`config.mk`:
```
export PLATFORM = asap7
export DESIGN_NAME = seven_seg_scan_ctrl
export DESIGN_NICKNAME = d
export VERILOG_FILES = /design/src/rtl/seven_seg_scan_ctrl.sv
export SDC_FILE = /design/constraint.sdc
export NUM_CORES = 1
export LEC_CHECK = 0
export ABC_CLOCK_PERIOD_IN_PS = 800
export BUFFER_PORTS_ARGS = -buffer_cell BUFx2_ASAP7_75t_R
export CORE_MARGIN = 0.5
export CORE_UTILIZATION = 40
export CORNER = TC
export DETAILED_ROUTE_END_ITERATION = 10
export SETUP_SLACK_MARGIN = 10.0
export SLEW_MARGIN = 25
export SYNTH_ARGS = -nofsm -noshare
export SYNTH_HDL_FRONTEND = slang
export SYNTH_SLANG_ARGS = --single-unit
```
`constraint.sdc`:
```
# times in ps, capacitances in fF
create_clock -name clk_i -period 800 [get_ports clk_i]
set_clock_uncertainty 5 [all_clocks]
set_input_delay 120 -clock clk_i [delete_from_list [all_inputs] [get_ports clk_i]]
set_output_delay 120 -clock clk_i [all_outputs]
set_load 10 [all_outputs]
```
`src/rtl/seven_seg_scan_ctrl.sv`:
```
// Multiplexed seven-segment scan controller: shadows the time digits, scans them
// with an all-off gap before each digit, and takes new digits only at frame boundaries.
module seven_seg_scan_ctrl #(
  parameter int unsigned NUM_DIGITS   = 6,
  parameter int unsigned DWELL_CYCLES = 1000,
  parameter int unsigned BLANK_CYCLES = 16
) (
  input  logic                    clk_i,
  input  logic                    rst_i,
  input  logic                    enable_i,
  input  logic                    lzb_en_i,
  input  logic [4*NUM_DIGITS-1:0] digits_i,
  input  logic                    load_i,
  output logic                    load_ack_o,
  output logic [3:0]              bcd_o,
  output logic [NUM_DIGITS-1:0]   digit_sel_o,
  output logic                    seg_blank_o,
  output logic                    frame_done_o
);

  localparam int unsigned IW     = (NUM_DIGITS > 1) ? $clog2(NUM_DIGITS) : 1;
  localparam int unsigned CMAX   = (DWELL_CYCLES > BLANK_CYCLES) ? DWELL_CYCLES : BLANK_CYCLES;
  localparam int unsigned CW     = $clog2(CMAX + 1);
  localparam logic [IW-1:0] LAST_IDX  = IW'(NUM_DIGITS - 1);
  localparam logic [CW-1:0] BLANK_END = CW'(BLANK_CYCLES - 1);
  localparam logic [CW-1:0] DWELL_END = CW'(DWELL_CYCLES - 1);

  typedef enum logic [1:0] {S_IDLE, S_BLANK, S_SHOW} state_t;

  state_t                  state_q, state_d;
  logic [IW-1:0]           idx_q, idx_d;
  logic [CW-1:0]           cnt_q, cnt_d;
  logic [4*NUM_DIGITS-1:0] shadow_q, shadow_d;
  logic                    ack_q, ack_d;
  logic                    fdone_q, fdone_d;
  logic [3:0]              bcd_q, bcd_d;
  logic [NUM_DIGITS-1:0]   sel_q, sel_d;
  logic                    blank_q, blank_d;
  logic                    last_dwell;
  logic                    capture;

  function automatic logic [3:0] nib(input logic [4*NUM_DIGITS-1:0] v, input logic [IW-1:0] k);
    int unsigned base;
    base = 4 * (NUM_DIGITS - 1 - 32'(k));
    return v[base +: 4];
  endfunction

  // Digit k is blanked when it and every digit to its left are zero; the last digit never is.
  function automatic logic lzb_blank(input logic [4*NUM_DIGITS-1:0] v, input logic [IW-1:0] k);
    logic all_zero;
    all_zero = 1'b1;
    for (int unsigned j = 0; j < NUM_DIGITS - 1; j++) begin
      if (j <= 32'(k) && nib(v, IW'(j)) != 4'd0) all_zero = 1'b0;
    end
    return (32'(k) < NUM_DIGITS - 1) && all_zero;
  endfunction

  always_comb begin
    state_d    = state_q;
    idx_d      = idx_q;
    cnt_d      = cnt_q;
    shadow_d   = shadow_q;
    fdone_d    = 1'b0;
    last_dwell = (state_q == S_SHOW) && (cnt_q == DWELL_END);
    capture    = load_i && !ack_q &&
                 ((state_q == S_IDLE) || (last_dwell && idx_q == LAST_IDX));
    ack_d      = capture;
    if (capture) shadow_d = digits_i;

    case (state_q)
      S_IDLE: begin
        if (enable_i) begin
          state_d = S_BLANK;
          idx_d   = '0;
          cnt_d   = '0;
        end
      end
      S_BLANK: begin
        if (!enable_i) begin
          state_d = S_IDLE;
          idx_d   = '0;
          cnt_d   = '0;
        end else if (cnt_q == BLANK_END) begin
          state_d = S_SHOW;
          cnt_d   = '0;
        end else begin
          cnt_d = cnt_q + 1'b1;
        end
      end
      S_SHOW: begin
        if (!enable_i) begin
          state_d = S_IDLE;
          idx_d   = '0;
          cnt_d   = '0;
        end else if (last_dwell) begin
          state_d = S_BLANK;
          cnt_d   = '0;
          if (idx_q == LAST_IDX) begin
            idx_d   = '0;
            fdone_d = 1'b1;
          end else begin
            idx_d = idx_q + 1'b1;
          end
        end else begin
          cnt_d = cnt_q + 1'b1;
        end
      end
      default: begin
        state_d = S_IDLE;
        idx_d   = '0;
        cnt_d   = '0;
      end
    endcase

    // Outputs are derived from next-state values so the registered outputs line up with the state.
    bcd_d   = nib(shadow_d, idx_d);
    sel_d   = (state_d == S_SHOW) ? (NUM_DIGITS'(1) << idx_d) : '0;
    blank_d = (state_d != S_SHOW) || (lzb_en_i && lzb_blank(shadow_d, idx_d));
  end

  always_ff @(posedge clk_i) begin
    if (rst_i) begin
      state_q  <= S_IDLE;
      idx_q    <= '0;
      cnt_q    <= '0;
      shadow_q <= '0;
      ack_q    <= 1'b0;
      fdone_q  <= 1'b0;
      bcd_q    <= '0;
      sel_q    <= '0;
      blank_q  <= 1'b1;
    end else begin
      state_q  <= state_d;
      idx_q    <= idx_d;
      cnt_q    <= cnt_d;
      shadow_q <= shadow_d;
      ack_q    <= ack_d;
      fdone_q  <= fdone_d;
      bcd_q    <= bcd_d;
      sel_q    <= sel_d;
      blank_q  <= blank_d;
    end
  end

  assign load_ack_o   = ack_q;
  assign frame_done_o = fdone_q;
  assign bcd_o        = bcd_q;
  assign digit_sel_o  = sel_q;
  assign seg_blank_o  = blank_q;

endmodule

```
==> results.json, run 1 <==
{
  "post-place-ws_ps": 361,
  "clock_latency_ps": 59,
  "min_period_over_period_pct": 53.7,
  "syn_to_final_growth_pct": 10.1,
  "combPwrFrac_pct": 18.1,
  "report.power.total_mw": 0.147,
  "clock_tree.buffer_depth": 2,
  "cts-resized-gates": 0,
  "die_w_um": 11.1,
  "yosys.area.top_type_share_pct": 37.2,
  "timing_hold_violations_final": 0,
  "num_antenna_cells": 0,
  "detail_route.wl_per_cell_um": 1.80,
  "placementRows": 37,
  "cpPeakStageDelay_ps": 82,
  "whs_endpoint": "shadow_q[2]",
  "finalMaxSlewViolations": 0,
  "hp-start": "shadow_q[2]",
  "worstPathBufferInverterCount": 1,
  "power_density_nw_per_um2": 3280,
  "synth_flop_cell": "DFFHQNx1",
  "grt_first_pass_wirelength_mm": 1.28,
  "num-nets-final": 381,
  "data_required_time_at_the_worst_endpoint_ps": 837,
  "ys_top_cells_by_area": "DFFHQNx1 37%, NAND2x1 8.4%, AND3x1 5.8%, OA211x2 5.7%, OR3x1 4.3%",
  "die-area_um2": 123,
  "drtAntennaViolNets": 0,
  "path_clk_slew_ps": 48,
  "start_util_pct": 40.7,
  "portBuffers": 41,
  "first_global_vias": 2714,
  "syn_area_per_cell_um2": 0.126,
  "netlist.top_cell.by_area": "DFFHQNx1",
  "relative_slew_slack_pct": 52.0,
  "seqPwrFrac_pct": 56.1,
  "viasPerCell": 6.81,
  "hold_slack_ps": 59.9,
  "crit-reg2reg-launch": "cnt_q[6]",
  "detailedRoute.firstIterationViolations": 60,
  "grt_max_degree": 54,
  "min-delay-path-class": "flip-flop to flip-flop",
  "core_region_area_um2": 100,
  "layout_min_cycle_time_ps": 429,
  "whs_path_depth": 2,
  "critical_path_arrival_ps": 467,
  "yosys_register_bits": 52,
  "startpoint_type": "flip-flop",
  "layout_setup_ws_ps": 371,
  "irDropWorstVdd_mv": 0.953,
  "tritoncts_clock_tree": "done",
  "ff2ff_setup_slack_ps": 371,
  "track_usage_pct": 7.98,
  "cts_inserted_buffers": 5,
  "synthesis_warnings": 1,
  "synthesis.area_um2": 40.8,
  "synthesis.nets": 352,
  "p_leak_nw": 38.0,
  "overflow": 0,
  "synth_sequential_area_ratio_pct": 37.2,
  "drt-total-wl_um": 768,
  "synth_instances": 323,
  "crit_type": "flip-flop to flip-flop",
  "rsz0062_at_grt": "no",
  "net-switching-power_mw": 0.0415,
  "outcome": "finished clean",
  "cpMaxStageDelayCell": "DFFHQNx1",
  "routed-via-count": 2910,
  "cts.root.buffer_cell": "BUFx2",
  "number_of_h_tree_levels": 2,
  "ys_types": 36,
  "hold_buffers": 0,
  "gp_congestion": 0.529,
  "timing.critical_path.to_type": "flip-flop",
  "detailed_place_hpwl_um": 575,
  "setup_viol_count_final": 0,
  "p_clk_share_pct": 25.8,
  "path_delay_family": "simple AND/OR/NAND/NOR gates",
  "series_of_cell_instances_along_the_critical_path": "NOR2x1 -> AND4x1 -> AO31x2 -> NAND2x1 -> BUFx3 -> NAND2x1 -> AOI21x1 -> OA33x2 -> AOI21x1",
  "worstRegToRegCells": 9,
  "synth.most_common_cell": "DFFHQNx1",
  "cts_setup_buffers": 0,
  "drive_gt1_share_pct": 31.2,
  "async_flop_share_pct": 0,
  "setup_tns_ps": 0,
  "cap_violations": 0,
  "drcViolationCount": 0,
  "post_synth_most_frequent_cells": "52 x DFFHQNx1, 39 x NAND2x1, 29 x INVx1",
  "cellInternalPower_mw": 0.106,
  "timing_worst_slew_pin_value_ps": 154,
  "first_pass_iters": 4,
  "worstReg2RegEnd": "bcd_o[2]",
  "die_height_um": 11.1,
  "max_freq_ghz": 2.33,
  "top_level_ports": 42,
  "critPathMaxFanout": 53,
  "sw_frac_of_total_pct": 28.1,
  "clock_sink_count": 52
}
-- registers in the layout, summed over array words and instances, names as in the netlist --
signal	flops
load_ack_o	1
seg_blank_o	1
cnt_q	10
shadow_q	24
digit_sel_o	6
frame_done_o	1
idx_q	3
state_q	2
bcd_o	4
-- kinds of logic after synthesis --
| logic type | synth area share [%] |
|---|---|
| AOI/OAI and AO/OA | 22.5 |
| xor gates and xnor gates | 1.61 |
| buffers and inverters | 7.61 |
| DFF | 37.2 |
| and+or+nand+nor | 31.1 |
-- metal layers --
layer  part of all wire [%]  up-vias  global-route usage, %  wire length [um]
M1                        -     1190                      -                 -
M2                       45     1562                   20.2               342
M3                       46      131                   14.9               356
M4                      6.8       27                   1.88                52
M5                      2.1        0                   1.87                16
M6                        0        0                      0                 0
M7                        0        -                      0                 0
-- layout make-up --
type / count / area [um^2]
Sequential cell: 52 / 15.2
Clock inverter: 1 / 0.0729
Multi-Input combinational cell: 222 / 22.5
Timing Repair Buffer: 42 / 3.08
Tap cell: 74 / 2.16
Clock buffer: 7 / 0.642
Inverter: 29 / 1.27
Fill cell: 537 / 55.4
-- how the worst max path moves through the flow --
stage,start,to,slack (ps),cells past startpoint
CTS,cnt_q[6],bcd_o[0],381,9
floorplan,enable_i,cnt_q[8],396,9
global placement,enable_i,bcd_o[0],365,8
global route,cnt_q[6],bcd_o[2],358,9
finish,cnt_q[6],bcd_o[2],371,9
detailed placement,enable_i,bcd_o[0],361,8
-- metrics by stage --
step	utilization [%]	instances	area [um^2]
2_1_floorplan	-	323	40.8
3_3_place_gp	44.1	419	44.2
3_5_place_dp	44.1	419	44.2
4_1_cts	44.8	427	44.9
5_1_grt	44.8	427	44.9
6_report	44.8	427	44.9
-- placed cells by master (no fill, tap or decap), drive strengths merged, types with 3 or more instances in the layout --
cell    instances
AND2           14
BUF            49
OR3            20
NAND2          39
OA211          20
AND4            7
OAI21          14
OA33            4
AND3           27
OA21            6
OR4             7
OR2             7
XNOR2           3
NOR2           13
AO21           14
AOI21          11
INV            30
AND5            4
DFFHQN         52
-- worst reg2reg max path: stages, from the launching register on --
cell and delay [ps]:
DFFHQNx1 82, NOR2x1 18, AND4x1 50, AO31x2 46, NAND2x1 16, BUFx3 60
NAND2x1 59, AOI21x1 18, OA33x2 45, AOI21x1 13
-- power groups by stage --
stage | clock, mW | sequential, mW | combinational [mW]
final | 0.0381 | 0.0827 | 0.0267
after CTS | 0.0388 | 0.0827 | 0.0268
after global placement | 0 | 0.0863 | 0.0267
after floorplan | 0 | 0.0857 | 0.0224
after global routing | 0.0409 | 0.0829 | 0.0280
after detailed placement | 0 | 0.0862 | 0.0267
Power figures use the tool's default switching activity.
==> run 2, diff against run 1 <==
ABC_CLOCK_PERIOD_IN_PS = 409   (was 800)
clock period = 409 ps   (was 800 ps; I/O delays follow)
==> run 2 against run 1 <==
Net effect:
- utilization up 1.6 points
- fmax is 12% higher
- die area unchanged
- largest power group unchanged
- highest routed layer unchanged
==> results.json, run 2 (synthesis gave the netlist of run 1 again) <==
{
  "filler_cell_count": 524,
  "setup_viol_count_final": 0,
  "crit_type": "flip-flop to flip-flop",
  "drt-total-wl_um": 787,
  "irDropWorstVdd_mv": 2.50,
  "timing_hold_violations_final": 0,
  "startpoint_type": "flip-flop",
  "track_usage_pct": 7.96,
  "layout.cells.most_common": "DFFHQNx1",
  "detailed_place_hpwl_um": 575,
  "relative_slew_slack_pct": 64.1,
  "clock_tree.buffer_depth": 2,
  "overflow": 0,
  "viasPerCell": 6.86,
  "multi_input_comb_area_um2": 22.6,
  "number_of_h_tree_levels": 2,
  "critPathMaxFanout": 14,
  "path_delay_family": "simple AND/OR/NAND/NOR gates",
  "rsz0062_at_grt": "no",
  "cpMaxStageDelayCell": "DFFHQNx1",
  "tritoncts_clock_tree": "done",
  "cts_inserted_buffers": 5,
  "series_of_cell_instances_along_the_critical_path": "OR2x2 -> OR5x1 -> OR3x1 -> AOI22x1 -> OR3x1 -> OAI21x1 -> OA33x2 -> AOI21x1",
  "clock_latency_ps": 61,
  "layout_min_cycle_time_ps": 385,
  "setup_tns_ps": 0,
  "grt.m2_usage_pct": 19.9,
  "cpPeakStageDelay_ps": 76,
  "path_clk_slew_ps": 50,
  "grt-busiest-layer": "M2",
  "die_height_um": 11.1,
  "grt_first_pass_wirelength_mm": 1.27,
  "crit-reg2reg-launch": "cnt_q[7]",
  "post-place-ws_ps": 31.0,
  "timing_worst_slew_pin_value_ps": 115,
  "gp_congestion": 0.553,
  "grt_max_degree": 37,
  "min_period_over_period_pct": 94.1,
  "hold_slack_ps": 16.4,
  "ff2ff_setup_slack_ps": 24,
  "drtAntennaViolNets": 0,
  "placementRows": 37,
  "core_region_area_um2": 100,
  "drcViolationCount": 0,
  "critical_path_arrival_ps": 423,
  "cts.root.buffer_cell": "BUFx2",
  "finalMaxSlewViolations": 0,
  "final_core_utilization_pct": 46.4,
  "num-nets-final": 391,
  "min-delay-path-class": "input pin to flip-flop",
  "worstPathBufferInverterCount": 0,
  "die-area_um2": 123,
  "drive_gt1_share_pct": 33.3,
  "first_global_vias": 2715,
  "die_w_um": 11.1,
  "max_freq_ghz": 2.60,
  "data_required_time_at_the_worst_endpoint_ps": 447,
  "portBuffers": 41,
  "m3_grt_util_pct": 15.0,
  "outcome": "finished clean",
  "largest_register_ff_count": 24,
  "critical_path_source": "cnt_q[7]",
  "syn_to_final_growth_pct": 14.1,
  "seqCellArea_um2": 15.2,
  "routed-via-count": 2999,
  "regMostFlops": "shadow_q",
  "timing.critical_path.to_type": "flip-flop",
  "top_level_ports": 42,
  "layout_setup_ws_ps": 24.3,
  "critPathCapture": "bcd_o[2]",
  "clock_sink_count": 52,
  "worstReg2RegEnd": "bcd_o[2]",
  "start_util_pct": 40.7,
  "cpMostUsedCell": "OR3x1",
  "detailedRoute.firstIterationViolations": 102,
  "grt_use_m4_pct": 2.17,
  "power_density_nw_per_um2": 7120,
  "first_pass_iters": 4,
  "p_leak_nw": 41.1,
  "num_antenna_cells": 0,
  "layout.cells.most_common_list": "52 x DFFHQNx1, 46 x BUFx2, 38 x NAND2x1",
  "cp.depth": 8,
  "worstRegToRegCells": 8,
  "detail_route.wl_per_cell_um": 1.80,
  "cap_violations": 0
}
==> run 2: cell count changes in the layout (fill, tap and decap cells not counted) <==
cell	previous run	this run
BUFx6f	0	1
NAND2x2	0	1
BUFx4f	0	1
BUFx3	1	10
NAND2x1	39	38
BUFx24	0	2
INVx3	1	0
BUFx2	47	46
BUFx10	1	0
==> run 2: metrics by stage <==
step	power, mW	area, um^2	cells
4_1_cts	0.332	46.3	435
6_report	0.331	46.6	437
3_3_place_gp	0.222	45.0	427
2_1_floorplan	0.211	40.8	323
5_1_grt	0.340	46.6	437
3_5_place_dp	0.222	45.0	427
==> run 2: routing by layer <==
layer	vias up	routed length [um]	part of all wire, %
M4	27	50	6.4
M7	-	0	0
M3	140	368	47
M2	1622	354	45
M6	0	0	0
M5	0	14	1.8
M1	1210	-	-
==> run 2: area by class of cell <==
class / count / share of cell area, %
clock buffer: 8 / 2.91
inverter: 29 / 2.72
multi-input combinational: 222 / 48.5
sequential: 52 / 32.6
tap: 74 / 4.64
timing repair buffer: 52 / 8.61
==> run 2: power by group <==
part / internal [mW] / switching [mW] / total (mW)
Sequential: 0.157 / 0.00410 / 0.161
Clock: 0.0653 / 0.0507 / 0.116
Combinational: 0.0248 / 0.0293 / 0.0541
==> run 2: worst min path at each step <==
stage                 startpoint      endpoint  cells after the start
detailed placement   shadow_q[0]   shadow_q[0]                      2
global placement     shadow_q[2]   shadow_q[2]                      2
floorplan            shadow_q[0]   shadow_q[0]                      2
global route        digits_i[16]  shadow_q[16]                      3
CTS                     enable_i    state_q[0]                      2
finish                  enable_i    state_q[0]                      2
==> run 2: repair_timing <==
action | in CTS | in global routing
setup endpoints to repair | 0 | 4
setup buffers | 0 | 2
resized for setup | 0 | 1
hold buffers | 0 | 0
==> run 3, diff against run 2 <==
ABC_CLOCK_PERIOD_IN_PS = 420   (was 409)
clock period = 420 ps   (was 409 ps; I/O delays follow)
==> run 3 against run 2 <==
Net effect:
- non-clock buffer count fell by 4
- sequential cell count unchanged
- largest cell class unchanged
- critical path depth unchanged
- final area shrank 2.3%
- combinational power down 3.7%
- die area unchanged
- wire length shrank 0.13%
- critical path type unchanged
- cell count is 0.92% lower
- first-iteration DRC count shrank 20%
- register-to-register slack better by 9.6 ps
==> results.json, run 3 (synthesis gave the netlist of run 1 again) <==
{
  "multi_input_comb_area_um2": 22.5,
  "hold_buffers": 0,
  "critical_path_arrival_ps": 424,
  "whs_path_depth": 2,
  "power_density_nw_per_um2": 6120,
  "irDropWorstVdd_mv": 1.87,
  "cpPeakStageDelay_ps": 75,
  "cap_violations": 0,
  "cts.root.buffer_cell": "BUFx2",
  "critPathMaxFanout": 12,
  "layout.cells.most_common": "DFFHQNx1",
  "syn_to_final_growth_pct": 11.4,
  "largest_register_ff_count": 24,
  "die-area_um2": 123,
  "hp-start": "enable_i",
  "startpoint_type": "flip-flop",
  "track_usage_pct": 7.97,
  "setup_tns_ps": 0,
  "detailed_place_hpwl_um": 594,
  "die_w_um": 11.1,
  "worstReg2RegEnd": "bcd_o[2]",
  "worstPathBufferInverterCount": 0,
  "grt_max_degree": 42,
  "p_leak_nw": 39.0,
  "filler_cell_count": 526,
  "cp.depth": 8,
  "seqPwrFrac_pct": 56.5,
  "timing_hold_violations_final": 0,
  "ff2ff_setup_slack_ps": 34,
  "path_delay_family": "simple AND/OR/NAND/NOR gates",
  "instances_no_fill": 433,
  "drt-total-wl_um": 786,
  "core_region_area_um2": 100,
  "worstRegToRegCells": 8,
  "routed-via-count": 2972,
  "first_pass_iters": 3,
  "overflow": 0,
  "p_clk_share_pct": 24.7,
  "timing_worst_slew_pin_value_ps": 117,
  "outcome": "finished clean",
  "final_core_utilization_pct": 45.3,
  "crit_type": "flip-flop to flip-flop",
  "sw_frac_of_total_pct": 28.5,
  "tritoncts_clock_tree": "done",
  "cts_setup_buffers": 0,
  "gp_congestion": 0.554,
  "drcViolationCount": 0,
  "seqCellArea_um2": 15.2,
  "die_height_um": 11.1,
  "top_level_ports": 42,
  "cellInternalPower_mw": 0.199,
  "relative_slew_slack_pct": 63.6,
  "clock_sink_count": 52,
  "num_antenna_cells": 0,
  "min-delay-path-class": "input pin to flip-flop",
  "net-switching-power_mw": 0.0792,
  "detailedRoute.firstIterationViolations": 82,
  "portBuffers": 41,
  "min_period_over_period_pct": 91.9,
  "first_global_vias": 2661,
  "finalMaxSlewViolations": 0,
  "cts-resized-gates": 0,
  "crit-reg2reg-launch": "cnt_q[7]",
  "placementRows": 37,
  "detail_route.wl_per_cell_um": 1.82,
  "viasPerCell": 6.86,
  "max_freq_ghz": 2.59,
  "rsz0062_at_grt": "no",
  "regMostFlops": "shadow_q",
  "data_required_time_at_the_worst_endpoint_ps": 458,
  "number_of_h_tree_levels": 2,
  "combPwrFrac_pct": 18.7,
  "whs_endpoint": "state_q[0]",
  "layout_min_cycle_time_ps": 386,
  "grt_first_pass_wirelength_mm": 1.25,
  "num-nets-final": 387,
  "clock_tree.buffer_depth": 2,
  "timing.critical_path.to_type": "flip-flop",
  "placement_stage_cell_area_um2": 44.8,
  "clock_latency_ps": 59,
  "series_of_cell_instances_along_the_critical_path": "OR2x2 -> OR5x1 -> OR5x1 -> OAI21x1 -> OAI21x1 -> OR2x2 -> OA33x2 -> AOI21x1",
  "cts_inserted_buffers": 5,
  "drive_gt1_share_pct": 32.3,
  "cpMaxStageDelayCell": "DFFHQNx1",
  "final_area_um2": 45.5,
  "dp_cells": 425,
  "setup_viol_count_final": 0,
  "start_util_pct": 40.7,
  "layout.cells.most_common_list": "52 x DFFHQNx1, 46 x BUFx2, 39 x NAND2x1",
  "path_clk_slew_ps": 45,
  "drtAntennaViolNets": 0
}
[run 3: cell count changes in the layout (fill, tap and decap cells not counted), sizes merged]
cell  delta
BUF      -5
INV      +1
[run 3: worst max-delay path by stage]
| stage | to | startpoint |
|---|---|---|
| 6_report | bcd_o[2] | cnt_q[7] |
| 5_1_grt | bcd_o[0] | cnt_q[0] |
| 4_1_cts | bcd_o[2] | cnt_q[7] |
| 3_5_place_dp | bcd_o[2] | cnt_q[7] |
| 3_3_place_gp | bcd_o[3] | cnt_q[7] |
| 2_1_floorplan | bcd_o[0] | cnt_q[7] |
[run 3: cell type report]
class / count / area share (%)
Multi-Input combinational cell: 222 / 49.6
Sequential cell: 52 / 33.4
Timing Repair Buffer: 48 / 8.05
Tap cell: 74 / 4.75
Inverter: 29 / 2.79
Clock buffer: 7 / 1.31
Clock inverter: 1 / 0.160
[run 3: worst register-to-register path: stages (launching register included)]
cell and delay, ps:
DFFHQNx1 75, OR2x2 32, OR5x1 52, OR5x1 56, OAI21x1 19, OAI21x1 38, OR2x2 43, OA33x2 39
AOI21x1 13
[run 3: metal layers]
metal	routed length, um	vias up	track usage, %
M7	0	-	0
M4	53	25	2.07
M6	0	0	0
M3	369	135	14.8
M5	13	0	1.50
M2	349	1610	20.6
M1	-	1202	-
[run 3: through the flow]
stage / hold slack, ps / power, mW / setup WS (ps)
floorplan: 59.4 / 0.206 / 63.3
global placement: 61.1 / 0.216 / 46.4
detailed placement: 61.4 / 0.216 / 43.7
CTS: 19.4 / 0.279 / 34.0
global route: 18.2 / 0.286 / 19.7
finish: 21.5 / 0.278 / 33.9
[run 3: power groups by stage]
stage                     Sequential (mW)  Clock, mW  Combinational, mW
after global placement              0.164          0             0.0522
after CTS                           0.157     0.0700             0.0522
after detailed placement            0.164          0             0.0521
after global routing                0.158     0.0735             0.0547
final                               0.157     0.0687             0.0521
after floorplan                     0.163          0             0.0427
